[src/rtl/clock_pkg.sv]
// Shared constants for the digital-clock time base, mood and display stages.
//  BCD_W     : width of one BCD digit
//  HOUR_MAX  : last valid hour value, two BCD digits (23)
//  MIN_MAX   : last valid minute value, two BCD digits (59)
//  SEC_MAX   : last valid second value, two BCD digits (59)
//  bcd2_inc  : increment a two-digit BCD value (caller handles the wrap)
package clock_pkg;

    localparam int         BCD_W    = 4;
    localparam logic [7:0] HOUR_MAX = 8'h23;
    localparam logic [7:0] MIN_MAX  = 8'h59;
    localparam logic [7:0] SEC_MAX  = 8'h59;

    // Units roll 9 -> 0 with a carry into the tens digit.
    function automatic logic [7:0] bcd2_inc(input logic [7:0] v);
        logic [7:0] r;
        if (v[3:0] == 4'd9) begin
            r = {v[7:4] + 4'd1, 4'd0};
        end else begin
            r = {v[7:4], v[3:0] + 4'd1};
        end
        return r;
    endfunction

endpackage

[src/rtl/bcd_mod_counter.sv]
// Two-digit BCD modulo counter, counting 00..MAX and wrapping to 00.
//  CLK    in  1  clock, rising edge
//  RST    in  1  synchronous active-high reset (value -> 00)
//  CLR    in  1  synchronous clear to 00, takes priority over INC
//  INC    in  1  advance by one on this edge
//  TENS   out 4  registered tens digit
//  UNITS  out 4  registered units digit
//  WRAP   out 1  combinational: INC high while the value equals MAX
module bcd_mod_counter
    import clock_pkg::*;
#(
    parameter logic [7:0] MAX = 8'h59
) (
    input  logic             CLK,
    input  logic             RST,
    input  logic             CLR,
    input  logic             INC,
    output logic [BCD_W-1:0] TENS,
    output logic [BCD_W-1:0] UNITS,
    output logic             WRAP
);

    logic [7:0] val_q;
    logic [7:0] val_d;

    // Next value: clear, wrap at MAX, BCD increment, or hold.
    always_comb begin
        val_d = val_q;
        if (CLR) begin
            val_d = 8'h00;
        end else if (INC) begin
            if (val_q == MAX) begin
                val_d = 8'h00;
            end else begin
                val_d = bcd2_inc(val_q);
            end
        end else begin
            val_d = val_q;
        end
    end

    // Value register with synchronous reset.
    always_ff @(posedge CLK) begin
        if (RST) begin
            val_q <= 8'h00;
        end else begin
            val_q <= val_d;
        end
    end

    assign WRAP  = INC && (val_q == MAX);
    assign TENS  = val_q[7:4];
    assign UNITS = val_q[3:0];

endmodule

[src/rtl/bcd_time_counter.sv]
// 24-hour BCD time base: prescales CLK to a 1 Hz tick and counts HH:MM:SS,
// with a set mode in which hour and minute are stepped by single-cycle pulses.
//  CLK       in  1  system clock, rising edge
//  RST       in  1  synchronous active-high reset
//  SET_EN    in  1  1 = set mode (time frozen, seconds held at 00)
//  INC_HOUR  in  1  hour +1 mod 24 in set mode
//  INC_MIN   in  1  minute +1 mod 60 in set mode (no carry into hours)
//  HOUR1/0   out 4  hour digits
//  MIN1/0    out 4  minute digits
//  SEC1/0    out 4  second digits
//  TICK_1HZ  out 1  one-cycle pulse at each prescaler terminal count
//  HOUR_CHG  out 1  one-cycle pulse on the edge the hour digits change
module bcd_time_counter
    import clock_pkg::*;
#(
    parameter int CLK_HZ = 50_000_000
) (
    input  logic             CLK,
    input  logic             RST,
    input  logic             SET_EN,
    input  logic             INC_HOUR,
    input  logic             INC_MIN,
    output logic [BCD_W-1:0] HOUR1,
    output logic [BCD_W-1:0] HOUR0,
    output logic [BCD_W-1:0] MIN1,
    output logic [BCD_W-1:0] MIN0,
    output logic [BCD_W-1:0] SEC1,
    output logic [BCD_W-1:0] SEC0,
    output logic             TICK_1HZ,
    output logic             HOUR_CHG
);

    localparam int               CTR_W  = (CLK_HZ > 1) ? $clog2(CLK_HZ) : 1;
    localparam logic [CTR_W-1:0] CTR_TC = CTR_W'(CLK_HZ - 1);

    logic [CTR_W-1:0] ctr_q, ctr_d;
    logic             tick_q, tick_d;
    logic             hour_chg_q, hour_chg_d;
    logic             sec_inc_s, min_inc_s, hour_inc_s;
    logic             sec_wrap_s, min_wrap_s, hour_wrap_s;

    // Prescaler and set-mode muxing of the counter increments. The tick's
    // digit update happens on the same edge that registers TICK_1HZ, so the
    // increments use the combinational terminal condition, not tick_q.
    always_comb begin
        ctr_d      = ctr_q;
        tick_d     = 1'b0;
        sec_inc_s  = 1'b0;
        min_inc_s  = 1'b0;
        hour_inc_s = 1'b0;
        if (SET_EN) begin
            ctr_d      = '0;
            tick_d     = 1'b0;
            min_inc_s  = INC_MIN;
            hour_inc_s = INC_HOUR;
        end else if (ctr_q == CTR_TC) begin
            ctr_d      = '0;
            tick_d     = 1'b1;
            sec_inc_s  = 1'b1;
            min_inc_s  = sec_wrap_s;
            hour_inc_s = min_wrap_s;
        end else begin
            ctr_d      = ctr_q + {{(CTR_W-1){1'b0}}, 1'b1};
            tick_d     = 1'b0;
        end
        // Every hour increment (including 23 -> 00) yields a new hour value.
        hour_chg_d = hour_inc_s;
    end

    // Prescaler and pulse registers.
    always_ff @(posedge CLK) begin
        if (RST) begin
            ctr_q      <= '0;
            tick_q     <= 1'b0;
            hour_chg_q <= 1'b0;
        end else begin
            ctr_q      <= ctr_d;
            tick_q     <= tick_d;
            hour_chg_q <= hour_chg_d;
        end
    end

    bcd_mod_counter #(.MAX(SEC_MAX)) u_sec (
        .CLK   (CLK),
        .RST   (RST),
        .CLR   (SET_EN),
        .INC   (sec_inc_s),
        .TENS  (SEC1),
        .UNITS (SEC0),
        .WRAP  (sec_wrap_s)
    );

    bcd_mod_counter #(.MAX(MIN_MAX)) u_min (
        .CLK   (CLK),
        .RST   (RST),
        .CLR   (1'b0),
        .INC   (min_inc_s),
        .TENS  (MIN1),
        .UNITS (MIN0),
        .WRAP  (min_wrap_s)
    );

    // Hour wrap has no consumer; 23 -> 00 is handled inside the counter.
    bcd_mod_counter #(.MAX(HOUR_MAX)) u_hour (
        .CLK   (CLK),
        .RST   (RST),
        .CLR   (1'b0),
        .INC   (hour_inc_s),
        .TENS  (HOUR1),
        .UNITS (HOUR0),
        .WRAP  (hour_wrap_s)
    );

    assign TICK_1HZ = tick_q;
    assign HOUR_CHG = hour_chg_q;

endmodule

[config.mk]
export PLATFORM = asap7
export DESIGN_NAME = bcd_time_counter
export DESIGN_NICKNAME = d
export VERILOG_FILES = /design/src/rtl/clock_pkg.sv /design/src/rtl/bcd_mod_counter.sv /design/src/rtl/bcd_time_counter.sv
export SDC_FILE = /design/constraint.sdc
export NUM_CORES = 1
export LEC_CHECK = 0
export BUFFER_PORTS_ARGS = -buffer_cell BUFx2_ASAP7_75t_R
export CAP_MARGIN = 10
export CORE_ASPECT_RATIO = 1.75
export CORE_MARGIN = 1
export CORE_UTILIZATION = 35
export CORNER = TC
export DETAILED_ROUTE_END_ITERATION = 12
export GPL_TIMING_DRIVEN = 0
export HOLD_SLACK_MARGIN = 6.0
export SYNTH_ARGS = -nofsm -noshare
export SYNTH_HDL_FRONTEND = slang
export SYNTH_SLANG_ARGS = --single-unit
[constraint.sdc]
# times in ps, capacitances in fF
create_clock -name CLK -period 460 [get_ports CLK]
set_clock_uncertainty 15 [all_clocks]
set_input_delay 92 -clock CLK [delete_from_list [all_inputs] [get_ports CLK]]
set_output_delay 92 -clock CLK [all_outputs]
set_load 1 [all_outputs]
==> flow_metrics.py, run 1 <==
metrics = {
    "grt": {
        "grt-ovfl-total": 0,
        "grt_pass1_wl_um": 1102,
        "grt_use_total_pct": 5.283,
        "grt_max_degree": 16,
        "m4_usage_pct": 1.692,
        "grt_util_m3_pct": 11.61,
        "grt_busiest_layer": "M3",
        "grt.m2_usage_pct": 10.65,
        "grt_pass1_vias": 2514,
    },
    "sta": {
        "relSlewSlack_pct": 80.01,
        "timing.hold.ws_ps": 45.66,
        "finalWorstSetupSlack_ps": 57.48,
        "period_share_pct": 87.50,
        "min_period_ps": 402.5,
        "fmax_ghz": 2.484,
        "hold_violations": 0,
        "tns_ps": 0,
        "setup_violations": 0,
        "grt_setup_unrepaired": "no",
        "slew_violations": 0,
        "worst_pin_slew_ps": 63.96,
    },
    "yosys": {
        "yosysUniqueCellTypes": 31,
        "ys_ff_latch": 52,
        "synth_area_per_cell_um2": 0.1290,
        "yosys.area.top_type_share_pct": 40.11,
        "syn-num-nets": 298,
        "syn_inst": 293,
        "yosysSeqAreaShare_pct": 40.11,
        "ys_top_cells_by_area": "DFFHQNx1 (40%), AND3x1 (8.3%), INVx1 (3.9%)",
        "synth_area_um2": 37.81,
        "synth_largest_area_cell": "DFFHQNx1",
        "synth_warnings": 1,
    },
    "route": {
        "routedWlPerCell_um": 1.524,
        "avgViaCountPerCell": 6.156,
        "drt-total-wl_um": 654,
        "vias": 2641,
        "drc": 0,
        "drt_iter0_markers": 40,
        "drtPass1Iterations": 3,
        "ant_nets": 0,
    },
    "cells_and_area": {
        "nNetsFinal": 333,
        "layout_common_cells": "DFFHQNx1 (52), BUFx2 (39), AND3x1 (36)",
        "final_common_cell": "DFFHQNx1",
        "stdcell_count": 429,
        "antenna_cells": 0,
        "area_growth_pct": 15.85,
        "fillCellCount": 549,
        "layout-drive-gt1-share_pct": 29.48,
    },
    "worst_setup_path": {
        "endpoint_kind": "flip-flop",
        "crit_top_cell": "OR4x1",
        "cp.required_ps": 495,
        "path_max_fanout": 8,
        "crit_chain": "OR5x1 > BUFx3 > OR4x1 > OR4x1 > BUFx3 > OR4x1 > XOR2x2 > AND2x4",
        "criticalPathCategory": "flip-flop to flip-flop",
        "crit_slowest_cell": "DFFHQNx1",
        "crit_arrival_ps": 438,
        "start_kind": "flip-flop",
        "max_stage_delay_ps": 71,
    },
    "clock_tree": {
        "clkTransAtPathRegs_ps": 27,
        "cts_tree": "built",
        "ctsHoldBuffers": 0,
        "postCtsSetupBuffers": 0,
        "clockRootBuffer": "BUFx4",
        "numClockSinks": 52,
        "cts.htree.levels": 2,
        "clkLatencyLatePin_ps": 59,
        "clock_path_buffers": 2,
        "cts_made_buffers": 5,
        "cts_resized": 0,
    },
    "place": {
        "hpwl_um": 494.4,
        "io_buffers": 28,
        "gp_congestion": 0.5248,
        "pre_cts_ws_ps": 57.45,
        "dp.cells": 421,
    },
    "die": {
        "core-area_um2": 105.7,
        "start_util_pct": 35.77,
        "pin_count": 31,
        "die-height_um": 15.75,
        "dieArea_um2": 155.2,
        "rows": 50,
        "die_w_um": 9.856,
    },
    "run": {
        "maxCapViolCount": 0,
    },
    "pwr": {
        "cellPowerDensity_nw_per_um2": 5268,
        "ir_drop_uv": 1649,
        "leakagePower_uw": 0.03947,
    },
    "status": {
        "status": "completed",
    },
    "min_path": {
        "hold_path_class": "input pin to flip-flop",
    },
}
layout make-up:
class	instances	area [um2]	area share, %
well taps	100	2.916	6.658
repair buffers	28	2.041	4.660
plain buffers	13	0.9769	2.230
multi-input cells	194	20.18	46.07
flip-flops and latches	52	15.16	34.62
clock buffers	8	1.035	2.364
inverters	34	1.487	3.395
metal layers:
metal | share of wire, % | vias to the layer above | wire length (um)
M7 | 0 | - | 0
M2 | 39 | 1445 | 255
M6 | 0 | 0 | 0
M3 | 53 | 84 | 344
M5 | 2.4 | 0 | 16
M4 | 5.8 | 15 | 38
M1 | - | 1097 | -
flip-flops by register name, indices dropped and copies added, names as in the netlist:
| name | flops |
|---|---|
| u_sec.val_q | 8 |
| u_hour.val_q | 8 |
| HOUR_CHG | 1 |
| u_min.val_q | 8 |
| ctr_q | 26 |
| TICK_1HZ | 1 |
kinds of logic (layout without fill, tap and decap cells):
group / Yosys count / in the layout / share of synthesized area, %
AOI/OAI and AO/OA: 48 / 48 / 15.77
and+or+nand+nor: 137 / 137 / 33.78
xor gates and xnor gates: 9 / 9 / 3.818
buffers and inverters: 47 / 83 / 6.518
DFF: 52 / 52 / 40.11
power breakdown:
group / internal [uW] / switching [uW] / total, uW
combinational: 4.55 / 6.81 / 11.4
sequential: 134 / 1.20 / 135
clock: 41.9 / 42.1 / 84.1
total: 181 / 50.1 / 231
final timing paths:
kind / depth (start not counted) / end / startpoint / slack (ps)
max: 8 / ctr_q[22]$_SDFF_PP0_ / ctr_q[0]$_SDFF_PP0_ / 57
min: 2 / u_min.val_q[5]$_SDFFE_PP0P_ / RST / 46
max reg2reg: 8 / ctr_q[22]$_SDFF_PP0_ / ctr_q[0]$_SDFF_PP0_ / 57
min reg2reg: 2 / ctr_q[4]$_SDFF_PP0_ / ctr_q[4]$_SDFF_PP0_ / 50
stage by stage:
step	util, %	cell area, um2	power [uW]
final	41.43	43.80	230.7
after global routing	41.43	43.80	236.8
after CTS	41.43	43.80	233.1
after detailed placement	40.46	42.76	152.7
after global placement	40.46	42.76	152.7
after floorplan	-	37.81	150.1
synthesized netlist by cell type, drive strengths merged:
cell and count:
AND3 36, OA21 9, INV 34, NAND2 17
XNOR2 4, AOI22 1, AND4 14, OA31 1
NOR3 1, AO22 1, NOR2 12, OR4 14
AO21 5, NAND3 1, AO221 2, AOI21 7
AND5 3, OR2 6, OA211 3, XOR2 5
AO32 4, AO31 3, BUF 13, AOI221 1
OAI21 11, OR3 13, OR5 3, DFFHQN 52
AND2 17
critical path, delay by kind of cell, from the launching register on:
kind          cells  cell delay [ps]
simple gates      5              214
buf+inv           2               52
flops             1               71
xor+xnor          1               39
Note: power is estimated with default switching activity, not from simulation.
==> run 2: changes to the inputs <==
--- a/config.mk
+++ b/config.mk
@@ -11,9 +11,11 @@
 export CORE_MARGIN = 1
 export CORE_UTILIZATION = 35
 export CORNER = TC
+export CTS_CLUSTER_DIAMETER = 25
 export DETAILED_ROUTE_END_ITERATION = 12
 export GPL_TIMING_DRIVEN = 0
 export HOLD_SLACK_MARGIN = 6.0
+export PLACE_DENSITY = 0.59
 export SYNTH_ARGS = -nofsm -noshare
 export SYNTH_HDL_FRONTEND = slang
 export SYNTH_SLANG_ARGS = --single-unit
==> run 2 against run 1 <==
Against the previous run: fmax is 0.28% lower; total power down 8.7%; design area fell by 0.87%; worst hold slack got worse by 1.1 ps; worst setup slack got worse by 1.1 ps; clock power decreased by 24%.
==> flow_metrics.py, run 2 (synthesized netlist as in run 1, its figures left out) <==
metrics = {
    "status": {
        "status": "completed",
    },
    "grt": {
        "grt_pass1_wl_um": 1090,
        "grt_max_degree": 16,
        "grt-ovfl-total": 0,
        "grt_use_total_pct": 5.288,
        "grt_pass1_vias": 2513,
    },
    "sta": {
        "setup_violations": 0,
        "worst_pin_slew_ps": 62.92,
        "tns_ps": 0,
        "slew_violations": 0,
        "fmax_ghz": 2.477,
        "min_period_ps": 403.7,
        "grt_setup_unrepaired": "no",
        "relSlewSlack_pct": 80.34,
        "hold_violations": 0,
        "period_share_pct": 87.75,
    },
    "cells_and_area": {
        "layout-drive-gt1-share_pct": 29.27,
        "nNetsFinal": 333,
        "layout_common_cells": "DFFHQNx1 (52), BUFx2 (39), AND3x1 (36)",
        "area_growth_pct": 14.85,
        "largest_reg_flops": 26,
        "final_common_cell": "DFFHQNx1",
        "stdcell_area_um2": 43.42,
        "antenna_cells": 0,
        "top_register": "ctr_q",
    },
    "die": {
        "pin_count": 31,
        "core-area_um2": 105.7,
        "rows": 50,
        "die-height_um": 15.75,
        "die_w_um": 9.856,
        "dieArea_um2": 155.2,
        "start_util_pct": 35.77,
    },
    "worst_setup_path": {
        "cp_num_buf_inv": 2,
        "max_stage_delay_ps": 71,
        "cp_top_family": "simple AND/OR/NAND/NOR gates",
        "ff2ff_path_depth": 8,
        "crit_top_cell": "OR4x1",
        "endpoint_kind": "flip-flop",
        "start_kind": "flip-flop",
        "r2r-end": "ctr_q[22]$_SDFF_PP0_",
        "path_max_fanout": 8,
        "crit_arrival_ps": 439,
        "crit_slowest_cell": "DFFHQNx1",
        "crit_chain": "OR5x1 > BUFx3 > OR4x1 > OR4x1 > BUFx3 > OR4x1 > XOR2x2 > AND2x4",
        "ff2ff_setup_slack_ps": 56,
        "cp.required_ps": 495,
        "criticalPathCategory": "flip-flop to flip-flop",
        "reg2reg_from": "ctr_q[0]$_SDFF_PP0_",
    },
    "min_path": {
        "hold-path-cell-count": 2,
        "hp-start": "RST",
        "hold_end": "u_min.val_q[5]$_SDFFE_PP0P_",
        "hold_path_class": "input pin to flip-flop",
    },
    "clock_tree": {
        "clock_path_buffers": 2,
        "numClockSinks": 52,
        "cts_tree": "built",
        "ctsHoldBuffers": 0,
        "cts_resized": 0,
        "clockRootBuffer": "BUFx4",
        "clkTransAtPathRegs_ps": 29,
        "cts.htree.levels": 2,
        "postCtsSetupBuffers": 0,
        "cts_made_buffers": 5,
        "clkLatencyLatePin_ps": 59,
    },
    "place": {
        "post_dp_cell_area_um2": 42.76,
        "gp_congestion": 0.5060,
        "io_buffers": 28,
        "hpwl_um": 503.2,
    },
    "pwr": {
        "ir_drop_uv": 1507,
        "cellPowerDensity_nw_per_um2": 4853,
        "leakagePower_uw": 0.03887,
    },
    "route": {
        "wl_m4_um": 34,
        "drt-total-wl_um": 654,
        "routedWlPerCell_um": 1.528,
        "wl_m2_um": 247,
        "drc": 0,
        "dr_wl_m3_um": 353,
        "vias": 2538,
        "drt_iter0_markers": 54,
        "avgViaCountPerCell": 5.930,
        "ant_nets": 0,
        "drtPass1Iterations": 3,
    },
    "run": {
        "maxCapViolCount": 0,
    },
}
run 2: cell count changes in the layout (fill, tap and decap cells not counted):
cell	change
BUFx10	-2
BUFx4f	-1
INVx3	+2
run 2: worst max path at each step:
stage	depth (start not counted)	end	from	slack, ps
detailed placement	8	ctr_q[22]$_SDFF_PP0_	ctr_q[0]$_SDFF_PP0_	58
finish	8	ctr_q[22]$_SDFF_PP0_	ctr_q[0]$_SDFF_PP0_	56
global route	8	ctr_q[22]$_SDFF_PP0_	ctr_q[0]$_SDFF_PP0_	46
CTS	8	ctr_q[22]$_SDFF_PP0_	ctr_q[0]$_SDFF_PP0_	57
global placement	8	ctr_q[22]$_SDFF_PP0_	ctr_q[0]$_SDFF_PP0_	58
floorplan	8	ctr_q[22]$_SDFF_PP0_	ctr_q[0]$_SDFF_PP0_	75
run 2: area by class of cell:
class | count | area [um2]
Fill cell | 566 | 62.29
Buffer | 13 | 0.9769
Inverter | 34 | 1.487
Clock buffer | 5 | 0.5103
Clock inverter | 2 | 0.1458
Tap cell | 100 | 2.916
Multi-Input combinational cell | 194 | 20.18
Sequential cell | 52 | 15.16
Timing Repair Buffer | 28 | 2.041
run 2: worst reg2reg max path: stages (launching register included):
cell and delay (ps):
DFFHQNx1 71, OR5x1 46, BUFx3 26, OR4x1 59, OR4x1 44, BUFx3 26, OR4x1 51, XOR2x2 40
AND2x4 18
run 2: routing by layer:
| layer | up-vias | part of all wire, % | GRT usage, % |
|---|---|---|---|
| M7 | - | 0 | 0 |
| M2 | 1361 | 38 | 9.607 |
| M3 | 64 | 54 | 12.10 |
| M1 | 1096 | - | - |
| M5 | 0 | 2.9 | 1.849 |
| M4 | 17 | 5.2 | 1.874 |
| M6 | 0 | 0 | 0 |
run 2: report_power, final:
group	total, uW	internal (uW)	switching [uW]
Combinational	11.5	4.55	6.88
Clock	64.0	21.7	42.3
Sequential	135	134	1.19
Total	211	160	50.3
run 2: through the flow:
stage | setup slack, ps | cells | power [uW] | utilization [%] | hold WS (ps)
after global placement | 57.83 | 421 | 152.7 | 40.46 | 50.99
final | 56.34 | 428 | 210.7 | 41.08 | 44.53
after floorplan | 74.51 | 293 | 150.1 | - | 48.45
after global routing | 46.29 | 428 | 216.8 | 41.08 | 42.60
after detailed placement | 57.66 | 421 | 152.7 | 40.46 | 51.14
after CTS | 56.61 | 428 | 212.9 | 41.08 | 42.50
==> run 3: changes to the inputs <==
--- a/config.mk
+++ b/config.mk
@@ -15,7 +15,8 @@
 export DETAILED_ROUTE_END_ITERATION = 12
 export GPL_TIMING_DRIVEN = 0
 export HOLD_SLACK_MARGIN = 6.0
-export PLACE_DENSITY = 0.59
+export PLACE_DENSITY = 0.52
+export REMOVE_ABC_BUFFERS = 1
 export SYNTH_ARGS = -nofsm -noshare
 export SYNTH_HDL_FRONTEND = slang
 export SYNTH_SLANG_ARGS = --single-unit
==> run 3 against run 2 <==
Against the previous run: routed wire length rose by 0.61%; worst setup slack got worse by 4.9 ps; clock power increased by 7.5%; combinational power shrank 9%; flip-flop and latch count unchanged.
==> flow_metrics.py, run 3 (synthesized netlist as in run 1, its figures left out) <==
metrics = {
    "worst_setup_path": {
        "max_stage_delay_ps": 70,
        "crit_top_cell": "OR4x1",
        "ff2ff_setup_slack_ps": 51,
        "reg2reg_from": "ctr_q[0]$_SDFF_PP0_",
        "endpoint_kind": "flip-flop",
        "setup.worst_path.end": "ctr_q[22]$_SDFF_PP0_",
        "start_kind": "flip-flop",
        "cp.required_ps": 495,
        "cp_num_buf_inv": 0,
        "ff2ff_path_depth": 6,
        "crit_slowest_cell": "DFFHQNx1",
        "crit_start": "ctr_q[0]$_SDFF_PP0_",
        "crit_chain": "OR5x1 > OR4x1 > OR4x1 > OR4x1 > XOR2x2 > AND2x4",
        "worst-path-stages": 6,
        "criticalPathCategory": "flip-flop to flip-flop",
        "path_max_fanout": 8,
        "r2r-end": "ctr_q[22]$_SDFF_PP0_",
        "cp_top_family": "simple AND/OR/NAND/NOR gates",
        "crit_arrival_ps": 443,
    },
    "cells_and_area": {
        "final_common_cell": "DFFHQNx1",
        "layout-drive-gt1-share_pct": 26.81,
        "largest_reg_flops": 26,
        "multiInputGateArea_um2": 20.18,
        "post-route-util_pct": 40.37,
        "top_register": "ctr_q",
        "nNetsFinal": 322,
        "regArea_um2": 15.16,
        "area_growth_pct": 12.88,
        "fillCellCount": 572,
        "layout_common_cells": "DFFHQNx1 (52), AND3x1 (36), INVx1 (34)",
        "antenna_cells": 0,
    },
    "die": {
        "pin_count": 31,
        "die-height_um": 15.75,
        "rows": 50,
        "start_util_pct": 35.77,
        "die_w_um": 9.856,
        "dieArea_um2": 155.2,
        "core-area_um2": 105.7,
    },
    "place": {
        "hpwl_um": 489,
        "io_buffers": 30,
        "gp_congestion": 0.5074,
    },
    "pwr": {
        "intPower_uw": 165.8,
        "switchingPower_uw": 48.85,
        "leakagePower_uw": 0.03767,
        "p_seq_share_pct": 63.0,
        "ir_drop_uv": 1477,
        "switching_share_pct": 22.75,
        "cellPowerDensity_nw_per_um2": 5030,
        "power_frac_comb_pct": 4.9,
        "power_frac_clock_pct": 32.1,
    },
    "route": {
        "drt-total-wl_um": 658,
        "avgViaCountPerCell": 6.038,
        "ant_nets": 0,
        "vias": 2518,
        "drtPass1Iterations": 2,
        "drc": 0,
        "drt_iter0_markers": 35,
        "routedWlPerCell_um": 1.578,
    },
    "status": {
        "status": "completed",
    },
    "grt": {
        "grt-ovfl-total": 0,
        "grt_use_total_pct": 5.341,
        "grt_pass1_vias": 2442,
        "grt_max_degree": 21,
        "grt_pass1_wl_um": 1093,
    },
    "sta": {
        "min_period_ps": 408.6,
        "grt_setup_unrepaired": "no",
        "hold_violations": 0,
        "fmax_ghz": 2.448,
        "period_share_pct": 88.82,
        "tns_ps": 0,
        "slew_violations": 0,
        "relSlewSlack_pct": 65.03,
        "worst_pin_slew_ps": 111.9,
        "setup_violations": 0,
    },
    "clock_tree": {
        "cts.htree.levels": 2,
        "cts_made_buffers": 5,
        "clkLatencyLatePin_ps": 58,
        "numClockSinks": 52,
        "cts_tree": "built",
        "clockRootBuffer": "BUFx4",
        "ctsHoldBuffers": 0,
        "postCtsSetupBuffers": 0,
        "cts_resized": 0,
        "clkTransAtPathRegs_ps": 28,
        "clock_path_buffers": 2,
    },
    "min_path": {
        "hold_path_class": "input pin to flip-flop",
    },
    "run": {
        "maxCapViolCount": 0,
    },
}
[run 3: layout make-up]
class                   count  area share [%]
clock buffers               7           1.742
inverters                  34           3.485
multi-input cells         194           47.28
flip-flops and latches     52           35.53
well taps                 100           6.833
repair buffers             30           5.125
[run 3: routing by layer]
layer | up-vias | wire [um] | part of all wire (%) | global-route usage (%)
M5 | 0 | 16 | 2.4 | 1.635
M3 | 98 | 343 | 52 | 11.76
M1 | 1074 | - | - | -
M4 | 15 | 37 | 5.6 | 1.536
M7 | - | 0 | 0 | 0
M6 | 0 | 0 | 0 | 0
M2 | 1331 | 261 | 40 | 10.79
[run 3: power groups by stage]
stage	sequential, uW	clock [uW]	combinational (uW)
floorplan	141	0	7.18
global placement	141	0	10.8
detailed placement	141	0	10.7
CTS	135	71.6	10.8
global route	135	74.4	11.3
finish	135	68.8	10.5
[run 3: worst reg2reg max path, delay by kind of cell (launching register included)]
family                    cells  stage delay [ps]
xor gates and xnor gates      1               40
DFF                           1               70
and+or+nand+nor               5              276
[run 3: stage by stage]
| stage | cell area (um2) | std cells | setup WS [ps] | total power [uW] | hold slack (ps) |
|---|---|---|---|---|---|
| after global routing | 42.68 | 417 | 39.02 | 221.1 | 45.58 |
| after floorplan | 36.83 | 280 | 71.15 | 148.3 | 48.48 |
| after detailed placement | 41.93 | 410 | 47.73 | 151.9 | 50.70 |
| final | 42.68 | 417 | 51.43 | 214.7 | 45.99 |
| after CTS | 42.68 | 417 | 48.63 | 217.6 | 44.97 |
| after global placement | 41.93 | 410 | 47.78 | 152.0 | 51.17 |
[run 3: how the worst min path moves through the flow]
stage	from	end	slack, ps	cells past startpoint
after global routing	RST	u_min.val_q[5]$_SDFFE_PP0P_	46	2
after floorplan	ctr_q[4]$_SDFF_PP0_	ctr_q[4]$_SDFF_PP0_	48	2
after global placement	ctr_q[4]$_SDFF_PP0_	ctr_q[4]$_SDFF_PP0_	51	2
after detailed placement	ctr_q[4]$_SDFF_PP0_	ctr_q[4]$_SDFF_PP0_	51	2
after CTS	RST	u_min.val_q[5]$_SDFFE_PP0P_	45	2
final	RST	u_min.val_q[5]$_SDFFE_PP0P_	46	2
